===== src/rtl/frame_transition_ctrl.sv =====
// Dual frame-buffer sequencer: load back buffer, crossfade one step per vsync, swap roles.
// Latency: fb_* registered one cycle after each transfer; backpressure: pix_ready high only in LOAD, stalls unbounded.
module frame_transition_ctrl #(
    parameter int PIXELS = 76800,
    parameter int ADDR_W = 17,
    parameter int DATA_W = 16
) (
    input  logic              clk,
    input  logic              reset,
    input  logic              load_start,
    input  logic [7:0]        fade_step,
    input  logic              vsync,
    input  logic              pix_valid,
    output logic              pix_ready,
    input  logic [DATA_W-1:0] pix_data,
    output logic              fb_we,
    output logic [ADDR_W-1:0] fb_write_addr,
    output logic [DATA_W-1:0] fb_write_data,
    output logic              fb_buffer_select,
    output logic              fb_display_mode,
    output logic [7:0]        fb_blend_factor,
    output logic              front_buffer,
    output logic              busy,
    output logic              swap_done
);

    typedef enum logic [2:0] {
        S_IDLE,
        S_LOAD,
        S_WAIT_VSYNC,
        S_FADE,
        S_SWAP
    } state_t;

    localparam logic [ADDR_W-1:0] LAST_ADDR = ADDR_W'(PIXELS - 1);

    state_t            r_state, w_state_nxt;
    logic              r_front, w_front_nxt;
    logic              r_we, w_we_nxt;
    logic [ADDR_W-1:0] r_addr, w_addr_nxt;
    logic [DATA_W-1:0] r_wdata, w_wdata_nxt;
    logic              r_bsel, w_bsel_nxt;
    logic              r_mode, w_mode_nxt;
    logic [7:0]        r_blend, w_blend_nxt;
    logic              r_swap, w_swap_nxt;
    logic [ADDR_W-1:0] r_count, w_count_nxt;
    logic [7:0]        r_step, w_step_nxt;

    logic              w_xfer;
    logic [8:0]        w_sum;
    logic [7:0]        w_up, w_down, w_stepped, w_start, w_target;

    assign pix_ready = (r_state == S_LOAD);
    assign busy      = (r_state != S_IDLE);
    assign w_xfer    = pix_valid & pix_ready;

    // Fade direction follows the front buffer: towards 255 when A is shown, towards 0 when B is.
    assign w_start   = r_front ? 8'hFF : 8'h00;
    assign w_target  = ~w_start;
    assign w_sum     = {1'b0, r_blend} + {1'b0, r_step};
    assign w_up      = w_sum[8] ? 8'hFF : w_sum[7:0];
    assign w_down    = (r_blend < r_step) ? 8'h00 : (r_blend - r_step);
    assign w_stepped = r_front ? w_down : w_up;

    always_comb begin
        w_state_nxt = r_state;
        w_front_nxt = r_front;
        w_we_nxt    = 1'b0;
        w_addr_nxt  = r_addr;
        w_wdata_nxt = r_wdata;
        w_bsel_nxt  = r_bsel;
        w_mode_nxt  = r_mode;
        w_blend_nxt = r_blend;
        w_swap_nxt  = 1'b0;
        w_count_nxt = r_count;
        w_step_nxt  = r_step;
        case (r_state)
            S_IDLE: begin
                w_bsel_nxt = r_front;
                w_mode_nxt = 1'b0;
                if (load_start) begin
                    w_step_nxt  = (fade_step == 8'd0) ? 8'hFF : fade_step;
                    w_count_nxt = '0;
                    w_blend_nxt = w_start;
                    w_bsel_nxt  = ~r_front;
                    w_mode_nxt  = 1'b1;
                    w_state_nxt = S_LOAD;
                end
            end
            S_LOAD: begin
                if (w_xfer) begin
                    w_we_nxt    = 1'b1;
                    w_addr_nxt  = r_count;
                    w_wdata_nxt = pix_data;
                    w_count_nxt = r_count + 1'b1;
                    if (r_count == LAST_ADDR) begin
                        w_state_nxt = S_WAIT_VSYNC;
                    end
                end
            end
            S_WAIT_VSYNC: begin
                if (vsync) begin
                    w_blend_nxt = w_stepped;
                    w_state_nxt = S_FADE;
                end
            end
            S_FADE: begin
                // Reaching TARGET takes one vsync; the next one swaps, so a full frame shows at TARGET.
                if (vsync) begin
                    if (r_blend == w_target) begin
                        w_state_nxt = S_SWAP;
                    end else begin
                        w_blend_nxt = w_stepped;
                    end
                end
            end
            S_SWAP: begin
                w_front_nxt = ~r_front;
                w_bsel_nxt  = ~r_front;
                w_mode_nxt  = 1'b0;
                w_swap_nxt  = 1'b1;
                w_state_nxt = S_IDLE;
            end
            default: begin
                w_state_nxt = S_IDLE;
            end
        endcase
    end

    always_ff @(posedge clk) begin
        if (reset) begin
            r_state <= S_IDLE;
            r_front <= 1'b0;
            r_we    <= 1'b0;
            r_addr  <= '0;
            r_wdata <= '0;
            r_bsel  <= 1'b0;
            r_mode  <= 1'b0;
            r_blend <= 8'd0;
            r_swap  <= 1'b0;
            r_count <= '0;
            r_step  <= 8'd0;
        end else begin
            r_state <= w_state_nxt;
            r_front <= w_front_nxt;
            r_we    <= w_we_nxt;
            r_addr  <= w_addr_nxt;
            r_wdata <= w_wdata_nxt;
            r_bsel  <= w_bsel_nxt;
            r_mode  <= w_mode_nxt;
            r_blend <= w_blend_nxt;
            r_swap  <= w_swap_nxt;
            r_count <= w_count_nxt;
            r_step  <= w_step_nxt;
        end
    end

    assign fb_we            = r_we;
    assign fb_write_addr    = r_addr;
    assign fb_write_data    = r_wdata;
    assign fb_buffer_select = r_bsel;
    assign fb_display_mode  = r_mode;
    assign fb_blend_factor  = r_blend;
    assign front_buffer     = r_front;
    assign swap_done        = r_swap;

endmodule


===== config.mk =====
export PLATFORM = ihp-sg13g2
export DESIGN_NAME = frame_transition_ctrl
export DESIGN_NICKNAME = d
export VERILOG_FILES = /design/src/rtl/frame_transition_ctrl.sv
export SDC_FILE = /design/constraint.sdc
export NUM_CORES = 1
export LEC_CHECK = 0
export ABC_CLOCK_PERIOD_IN_PS = 2800
export BUFFER_PORTS_ARGS = -buffer_cell sg13g2_buf_4
export CORE_MARGIN = 24
export CORE_UTILIZATION = 35
export CTS_CLUSTER_SIZE = 7
export DETAILED_ROUTE_END_ITERATION = 16
export SYNTH_ARGS = -nofsm -noshare
export SYNTH_HDL_FRONTEND = slang
export SYNTH_SLANG_ARGS = --single-unit

===== constraint.sdc =====
create_clock -name clk -period 2.8 [get_ports clk]
set_input_delay 0.28 -clock clk [delete_from_list [all_inputs] [get_ports clk]]
set_output_delay 0.28 -clock clk [all_outputs]
set_load 0.02 [all_outputs]

==> run summary, run 1 <==
die area: 40,400 sq um
DRT iter0 DRCs: 257
Cell variety after synth: 39
Hold Fails Final Rpt: 0
RSZ-0062 raised after global routing: no
Clock Skew: 0.0116 ns
Filler cells: 1,365
largest net degree at the start of global routing: 17
Post-DP HPWL: 14,000 um
Routed WL: 17,200 um
flip-flop and latch count after synthesis: 74
number of global-route vias before repair: 4,089
CTS tree: built
clock root buffer: buf_8
fin crit share: 0.643
hold_buf cts: 0
leak pwr: 823 nW
WHS: 0.151 ns
final worst path period need: 1.80 ns
multiplexer share of the synthesized area: 0.00222
gr usage total: 0.0588
Placer Congestion: 0.492
Yosys warnings: 1
DR vias/cell: 5.70
Worst-path clk slew: 0.03 ns
Max Cap Violations: 0
max-fanout violation count: 1
post-synthesis simple-gate area fraction: 0.258
most frequent cells in the layout: nand2_1 (98), buf_4 (76), dfrbpq_1 (74), tiehi (74), a21oi_1 (53)
compound-cell area share of the yosys netlist: 0.155
CP endpoint kind: flip-flop
drt wl/cell: 24.4 um
GR Overflow Total: 0
CTS Buf Count: 17
Worst Tran Pin Value: 0.374 ns
largest family of logic cells by synthesized area: simple AND/OR/NAND/NOR gates
Port Buffers: 76
initial antenna violation count: 0
Synth Area per Inst: 15.1 sq um
tap cells: 0
Max FO, Critical Path: 8
XOR/XNOR share of the synthesized area: 0.0461
Clock Tree Buf Depth: 2
Post-CTS Setup Bufs: 0
Synth Instances: 542
Fin Setup TNS: 0 ns
Post-Place Setup Slack: 1.00 ns
first-pass GRT wire length: 27,000 um
Crit path required time: 2.97 ns
# nets final: 729
# setup viols final: 0
final worst slack: 1.00 ns
I/O pin cnt: 77
fmax: 556 MHz
antenna cells: 0
cts repair resizes: 0
end-of-flow core utilization: 0.455
area delta synth->final: 25.1%
crit path DAT: 1.97 ns
TritonCTS sink count: 74
Post-Synthesis Cell Area: 8190 sq um
DR vias: 4,014
class of the worst hold path: primary input to flip-flop
failing checks: fanout limit
Tot Pwr: 0.00398 W
sequential-to-total area share from yosys stat: 0.443
Worst-Skew Late Latency: 0.30 ns
Startpoint Class: flip-flop
WS Path Type: flip-flop to flip-flop
DRC: 0
router iterations before antenna repair: 4
Peak VDD IR: 0.00580 V
Placeable Area: 22,500 sq um
die width: 201 um
Slew headroom: 0.851
antenna viol nets, final: 0
H-tree lvl count: 4
initial core utilization: 0.364
DIE HEIGHT: 201 um
Power Density: 388 nW/um^2
most common cell after layout, fill and taps aside: nand2_1
FP Rows: 39
Slew Limit Fails: 0
share of layout cells above drive strength 1: 0.161
status: finished, violations left
==> synth_stat cells <==
cell type	number	area, sq um
a21oi_1	53	481
nand2_1	98	711
buf_8	9	212
xnor2_1	12	174
tiehi	1	7.26
or3_2	1	14.5
nor2_2	4	43.5
buf_2	7	63.5
or4_2	1	16.3
a21o_2	2	29.0
xor2_1	14	203
nand3b_1	1	12.7
mux2_1	1	18.1
nor2_1	50	363
a221oi_1	22	319
and2_1	7	63.5
nor3_1	11	99.8
nor2b_1	12	109
a21oi_2	4	58.1
or2_1	5	45.4
buf_4	7	102
and4_1	3	43.5
nor4_2	1	21.8
nor4_1	6	65.3
or3_1	4	50.8
nor3_2	5	81.6
dfrbpq_1	74	3630
nand2b_2	2	29.0
a22oi_1	8	86.8
buf_16	2	90.7
nand2b_1	12	109
and3_1	3	38.1
buf_1	20	145
nand3_1	11	99.8
a21o_1	4	50.8
inv_1	30	163
o21ai_1	27	245
or4_1	2	29.0
nand4_1	6	65.3
==> through the flow <==
| step | area [sq um] | instances |
|---|---|---|
| 2_1_floorplan | 8720 | 615 |
| 3_3_place_gp | 9460 | 681 |
| 4_1_cts | 10200 | 704 |
| 3_5_place_dp | 9460 | 681 |
| 6_report | 10200 | 704 |
| 5_1_grt | 10200 | 704 |
==> path summary, 6_finish.rpt <==
path	cells after the start	slack (ns)	start	end
worst max-delay path	10	1.00	r_state[0]	fb_write_data[14]
worst min-delay path	3	0.15	pix_data[7]	fb_write_data[7]
worst max register to register	10	1.00	r_state[0]	fb_write_data[14]
worst min register to register	2	0.30	fb_write_data[11]	fb_write_data[11]
==> kinds of logic (layout without fill, tap and decap cells) <==
family / after synthesis / in the layout
DFF: 74 / 74
muxes: 1 / 1
buffers and inverters: 75 / 164
other: 1 / 74
and+or+nand+nor: 245 / 245
AOI/OAI and AO/OA: 120 / 120
xor gates and xnor gates: 26 / 26
==> area by class of cell <==
type,count,area (sq um),area share
multi-input cells,392,3780,0.369
clock inverters,6,32.7,0.00319
repair buffers,111,1360,0.133
tie cells,74,537,0.0524
flip-flops and latches,74,3630,0.354
clock buffers,17,749,0.0732
inverters,30,163,0.0159
==> layer usage <==
layer | vias to the layer above | GRT usage | routed length, um
Metal1 | 2132 | - | -
Metal2 | 1761 | 0.157 | 9690
Metal3 | 121 | 0.0852 | 6880
Metal4 | 0 | 0.00122 | 625
Metal5 | - | 0 | 0
==> critical path, stage by stage (launching register included) <==
cell      delay [ns]
dfrbpq_1        0.18
buf_1           0.17
nand2b_2        0.08
nor2_1          0.19
nand2_1         0.22
buf_1           0.19
buf_1           0.17
buf_1           0.17
buf_1           0.17
nand2_1         0.07
a21oi_1         0.06
==> state kept, by name (all words and copies together), names as in the netlist <==
register          count
fb_write_addr        17
r_count              17
fb_write_data        16
fb_blend_factor       8
r_step                8
r_state               3
fb_buffer_select      1
fb_display_mode       1
fb_we                 1
front_buffer          1
swap_done             1
==> power breakdown <==
part	internal (W)	switching [W]
sequential	0.00160	0.0000788
clock	0.000860	0.000365
combinational	0.000418	0.000650
total	0.00288	0.00109
Power figures use the tool's default switching activity.
==> run 2, diff against run 1 <==
- ABC_AREA: not set -> 1
- ABC_CLOCK_PERIOD_IN_PS: 2800 -> 1700
- clock period: 2.8 -> 1.7 ns (I/O delays scaled with it)
==> run summary, run 2 <==
status: finished, violations left
failing checks: fanout limit
Synth Instances: 473 (-13%)
XOR/XNOR share of the synthesized area: 0.0376 (-0.00846)
Routed WL: 14,500 um (-16%)
Hold Fails Final Rpt: 0 (unchanged)
Slew headroom: 0.863 (+0.0123)
dominant synthesized flop cell: dfrbpq_1
crit path DAT: 1.79 ns (-0.18 ns)
Synth Area per Inst: 14.7 sq um (-2.8%)
sequential-to-total area share from yosys stat: 0.522 (+0.0794)
CP dominant cell by count: nor2_2
Crit path required time: 1.87 ns (-1.10 ns)
compound-cell area share of the yosys netlist: 0.153 (-0.00195)
register-to-register setup slack: 0.09 ns (-0.91 ns)
Yosys warnings: 1 (unchanged)
area delta synth->final: 39.5%
Critical Path End: r_count[16]
post-synthesis simple-gate area fraction: 0.212 (-0.0458)
H-tree lvl count: 4 (unchanged)
Cell Count, Final, Fillers Out: 678 (-3.7%)
number of global-route vias before repair: 3,697 (-9.6%)
r2r worst-path depth: 18 (+8)
WHS: 0.0404 ns (-0.111 ns)
worst setup path startpoint: r_state[0]
hold path depth: 3 (unchanged)
GR Overflow Total: 0 (unchanged)
top post-synthesis cells by count: nand2_1 (76), dfrbpq_1 (74), inv_1 (66)
reg-to-reg critical path startpoint: r_state[0]
first-pass GRT wire length: 23,300 um (-14%)
most common cell after layout, fill and taps aside: buf_4
# setup viols final: 0 (unchanged)
largest net degree at the start of global routing: 17 (unchanged)
largest family of logic cells by synthesized area: simple AND/OR/NAND/NOR gates
class of the worst hold path: primary input to flip-flop
gr usage total: 0.0566 (-0.00226)
Placeable Area: 19,100 sq um (-15%)
leak pwr: 649 nW (-21%)
initial antenna violation count: 0 (unchanged)
final worst path period need: 1.61 ns (-0.189 ns)
WS Path Type: flip-flop to flip-flop
top-count cell post-synth: nand2_1
Worst Tran Pin Value: 0.343 ns (-0.0309 ns)
initial core utilization: 0.363 (-0.00109)
tap cells: 0 (unchanged)
Clock Tree Buf Depth: 2 (unchanged)
most frequent cells in the layout: buf_4 (77), tiehi (74), inv_1 (72), dfrbpq_1 (69), nand2_1 (66)
Max FO, Critical Path: 5 (-3)
Area contributors post-synth: dfrbpq_1 (52%), nand2_1 (7.9%), a21oi_1 (7.4%)
DR vias/cell: 5.19 (-8.9%)
DIE HEIGHT: 189 um (-6.0%)
Clock Skew: 0.00806 ns (-0.00358 ns)
DR vias: 3,521 (-12%)
die area: 35,700 sq um (-12%)
Power Density: 748 nW/um^2 (+93%)
Peak VDD IR: 0.0239 V (+310%)
Post-DP HPWL: 11,600 um (-17%)
CP max-delay cell: dfrbpq_1
router iterations before antenna repair: 4 (unchanged)
share of layout cells above drive strength 1: 0.195 (+0.0342)
Max Cap Violations: 0 (unchanged)
Worst-Skew Late Latency: 0.29 ns (about the same)
Critical Path Max Stage Delay: 0.21 ns (about the same)
DRT iter0 DRCs: 165 (-36%)
Port Buffers: 76 (unchanged)
critical path's top delay family: simple AND/OR/NAND/NOR gates
DRC: 0 (unchanged)
# nets final: 703 (-3.6%)
Yosys top cell area share: 0.522 (+0.0794)
TritonCTS sink count: 74 (unchanged)
die width: 189 um (-6.0%)
fmax: 621 MHz (+12%)
flip-flop and latch count after synthesis: 74 (unchanged)
drt wl/cell: 21.4 um (-12%)
FP Rows: 36 (-7.7%)
Levels on crit path: 18 (+8)
CP endpoint kind: flip-flop
antenna viol nets, final: 0 (unchanged)
multiplexer share of the synthesized area: 0 (-0.00222)
Post-Synthesis Cell Area: 6940 sq um (-15%)
Post-Place Cells: 643 (-5.6%)
Placer Congestion: 0.505 (+2.6%)
clock root buffer: buf_8
Slew Limit Fails: 0 (unchanged)
worst-path cell chain: nor2_2, inv_2, nor2_2, inv_2, nor2_2, nor2_2, nor2_2, nand4_1, nor2_2, nand2_2, inv_2, nand2_2, nor2_2, nand2_2, nor2_2, nand2_2, o21ai_1, a21oi_1
Cell variety after synth: 23 (-41%)
max-fanout violation count: 1 (unchanged)
Buf/Inv on CP: 3 (-2)
biggest area consumer among synthesized cells: dfrbpq_1
Startpoint Class: flip-flop
RR Endpoint: r_count[16]
RSZ-0062 raised after global routing: yes
fin crit share: 0.947 (+0.305)
Worst-path clk slew: 0.03 ns (about the same)
CTS Buf Count: 17 (unchanged)
CTS tree: built
I/O pin cnt: 77 (unchanged)
antenna cells: 0 (unchanged)
end-of-flow core utilization: 0.506 (+0.0508)
-- run 2: changes by cell type in the layout (fill, tap and decap cells not counted), moves of 7 or more --
cell / before / now
inv_1: 36 / 72
nand2_1: 98 / 66
o21ai_1: 27 / 51
a221oi_1: 22 / 5
nand2_2: 0 / 14
buf_1: 35 / 48
nor2_1: 50 / 40
nor2b_1: 12 / 2
nand2b_1: 12 / 3
nor3_1: 11 / 19
a22oi_1: 8 / 1
and2_1: 7 / 0
xor2_1: 14 / 7
-- run 2: worst min path at each step --
stage,from,to,slack (ns)
finish,pix_data[0],fb_write_data[0],0.04
global placement,r_count[16],fb_write_addr[16],0.28
CTS,pix_data[9],fb_write_data[9],0.03
detailed placement,r_count[16],fb_write_addr[16],0.29
global route,pix_data[1],fb_write_data[1],0.002
floorplan,r_count[16],fb_write_addr[16],0.26
-- run 2: cells by family after synthesis --
kind of cell	after synthesis
other	1
buffers and inverters	87
and+or+nand+nor	179
AOI/OAI and AO/OA	114
xor gates and xnor gates	18
DFF	74
-- run 2: tightest hold or removal path: stages --
cell and delay, ns:
buf_4 0.06, inv_1 0.03, a21oi_1 0.05
-- run 2: area by class of cell --
type                    instances  area, sq um
fillers                      1129         9450
flip-flops and latches         74         3630
multi-input cells             311         2860
repair buffers                127         1480
clock buffers                  17          749
tie cells                      74          537
inverters                      69          381
clock inverters                 6         32.7
-- run 2: power breakdown --
group / switching [W] / internal (W)
clock network: 0.000582 / 0.00142
logic: 0.00124 / 0.000925
registers: 0.000202 / 0.00287
total: 0.00203 / 0.00521
-- run 2: metrics by stage --
step / worst slack, ns / power (W) / instance area [sq um] / TNS [ns]
finish: 0.0897 / 0.00724 / 9680 / 0
global route: -0.0584 / 0.00767 / 9680 / -0.241
CTS: 0.00240 / 0.00716 / 9510 / 0
detailed placement: 0.0267 / 0.00512 / 8730 / 0
global placement: 0.0753 / 0.00507 / 8730 / 0
floorplan: 0.0478 / 0.00428 / 7470 / 0
-- run 2: routing by layer --
layer / track usage / vias up / wire length [um]
Metal5: 0 / - / 0
Metal4: 0.000495 / 0 / 262
Metal3: 0.0874 / 44 / 5950
Metal2: 0.145 / 1535 / 8300
Metal1: - / 1942 / -
-- run 2: repair_timing --
| action | CTS | global route |
|---|---|---|
| resized for setup | 0 | 22 |
| setup buffers | 0 | 13 |
| hold buffers | 0 | 0 |
| setup endpoints to repair | 0 | 15 |
==> run 3, diff against run 2 <==
- CTS_BUF_LIST: not set -> sg13g2_buf_8
- SETUP_SLACK_MARGIN: not set -> 0.3
==> run summary, run 3 (same netlist as run 2, synthesis figures left out) <==
Port Buffers: 76 (unchanged)
internal power: 0.00483 W (-7.3%)
clock root buffer: buf_8
GR Overflow Total: 0 (unchanged)
DR vias/cell: 5.11 (-1.6%)
die width: 189 um (unchanged)
Post-Place Cells: 633 (-1.6%)
Post-DP HPWL: 11,400 um (-1.8%)
Routed WL: 15,600 um (+7.4%)
TritonCTS sink count: 74 (unchanged)
initial core utilization: 0.363 (unchanged)
largest net degree at the start of global routing: 17 (unchanged)
Worst-path clk slew: 0.03 ns (about the same)
Slew headroom: 0.850 (-0.0135)
number of global-route vias before repair: 3,775 (+2.1%)
max-fanout violation count: 1 (unchanged)
status: finished, violations left
DR vias: 3,795 (+7.8%)
reg-to-reg critical path startpoint: r_state[0]
tap cells: 0 (unchanged)
gr usage total: 0.0577 (+0.00109)
hold_buf cts: 0 (unchanged)
Power Density: 691 nW/um^2 (-7.5%)
Placer Congestion: 0.513 (+1.6%)
register-to-register setup slack: 0.02 ns (-0.07 ns)
Startpoint Class: flip-flop
CTS Buf Count: 17 (unchanged)
router iterations before antenna repair: 4 (unchanged)
CTS tree: built
DIE HEIGHT: 189 um (unchanged)
Critical Path Max Stage Delay: 0.20 ns (about the same)
WS Path Type: flip-flop to flip-flop
worst-path cell chain: nor2_2, buf_2, inv_2, nor2_2, inv_2, nor2_2, nor2_2, nor2_2, nand4_1, nor2_2, nand2_2, inv_2, nand2_2, nor2_2, nand2_2, nor2_2, nand2_2, o21ai_1, a21oi_1
first-pass GRT wire length: 23,900 um (+2.7%)
area delta synth->final: 45.5%
initial antenna violation count: 0 (unchanged)
FP Rows: 36 (unchanged)
Clock Tree Buf Depth: 2 (unchanged)
critical path's top delay family: simple AND/OR/NAND/NOR gates
antenna cells: 0 (unchanged)
final worst slack: 0.0189 ns (-0.0708 ns)
die area: 35,700 sq um (unchanged)
Switching Share: 0.309 (+0.0284)
Cell Count, Final, Fillers Out: 743 (+9.6%)
Reg power frac: 0.440 (+0.016)
DRT iter0 DRCs: 191 (+16%)
fmax: 595 MHz (-4.2%)
Worst-Skew Late Latency: 0.23 ns (-0.06 ns)
final worst path period need: 1.68 ns (+0.0708 ns)
Placeable Area: 19,100 sq um (unchanged)
crit path DAT: 1.79 ns (about the same)
Worst Tran Pin Value: 0.377 ns (+0.0339 ns)
leak pwr: 624 nW (-3.9%)
clock power share: 0.180 (-0.096)
Slew Limit Fails: 0 (unchanged)
switching power: 0.00216 W (+6.3%)
antenna viol nets, final: 0 (unchanged)
fin crit share: 0.989 (+0.0416)
RSZ-0062 raised after global routing: yes
most frequent cells in the layout: buf_1 (86), buf_4 (81), tiehi (74), inv_1 (73), dfrbpq_1 (64)
most common cell after layout, fill and taps aside: buf_1
worst hold start: pix_data[13]
WHS: 0.103 ns (+0.0624 ns)
drt wl/cell: 21.0 um (-2.0%)
DRC: 0 (unchanged)
CP max-delay cell: dfrbpq_2
failing checks: fanout limit
Peak VDD IR: 0.0138 V (-42%)
# setup viols final: 0 (unchanged)
Clock Skew: 0.0105 ns (+0.00247 ns)
share of layout cells above drive strength 1: 0.284 (+0.0893)
Max Cap Violations: 0 (unchanged)
Post-Place Setup Slack: 0.0558 ns (+0.0292 ns)
worst setup path startpoint: r_state[0]
H-tree lvl count: 4 (unchanged)
I/O pin cnt: 77 (unchanged)
Combinational Power Share: 0.380 (+0.080)
class of the worst hold path: primary input to flip-flop
Max FO, Critical Path: 3 (-2)
Hold Fails Final Rpt: 0 (unchanged)
# nets final: 759 (+8.0%)
Crit path required time: 1.81 ns (-0.06 ns)
CP dominant cell by count: nor2_2
CP endpoint kind: flip-flop
Buf/Inv on CP: 4 (+1)
-- run 3: metrics by stage --
stage	cell area (sq um)	power, W	util	TNS [ns]
2_1_floorplan	7530	0.00436	-	0
3_3_place_gp	8710	0.00508	0.455	0
3_5_place_dp	8710	0.00512	0.455	0
4_1_cts	9700	0.00676	0.507	0
5_1_grt	10100	0.00740	0.528	-0.458
6_report	10100	0.00698	0.528	0
-- run 3: per-layer routing --
metal,up-vias,track usage,routed length (um)
Metal2,1648,0.149,8950
Metal4,2,0,402
Metal5,-,0,15
Metal3,88,0.0880,6230
Metal1,2057,-,-
-- run 3: worst register-to-register path: stages (launching register included) --
cell and delay, ns:
dfrbpq_2 0.20, nor2_2 0.07, buf_2 0.08, inv_2 0.04, nor2_2 0.06, inv_2 0.04, nor2_2 0.07, nor2_2 0.06
nor2_2 0.06, nand4_1 0.17, nor2_2 0.10, nand2_2 0.06, inv_2 0.04, nand2_2 0.06, nor2_2 0.07, nand2_2 0.07
nor2_2 0.10, nand2_2 0.09, o21ai_1 0.09, a21oi_1 0.04
-- run 3: cell type report --
type | count | area, sq um
fill | 1101 | 9040
sequential | 74 | 3640
multi-input combinational | 311 | 3070
timing repair buffer | 183 | 1970
tie | 74 | 537
clock buffer | 17 | 401
inverter | 69 | 396
clock inverter | 15 | 81.6
-- run 3: power groups by stage --
stage	combinational (W)	sequential, W	clock [W]
global placement	0.00198	0.00310	0
CTS	0.00240	0.00308	0.00129
global route	0.00292	0.00310	0.00138
floorplan	0.00114	0.00322	0
detailed placement	0.00201	0.00311	0
finish	0.00265	0.00307	0.00126
-- run 3: repair_timing --
| action | CTS | global route |
|---|---|---|
| setup buffers | 55 | 23 |
| cloned | 0 | 0 |
| pin swaps | 18 | 24 |
| endpoints found under the setup margin | 24 | 49 |
| gates resized for setup | 27 | 63 |
| hold endpoints to repair | 0 | 0 |
-- run 3: final timing paths --
check	endpoint	cells past startpoint
worst max-delay path	r_count[16]	19
worst min-delay path	fb_write_data[13]	3
worst max register to register	r_count[16]	19
worst min register to register	fb_write_addr[16]	2
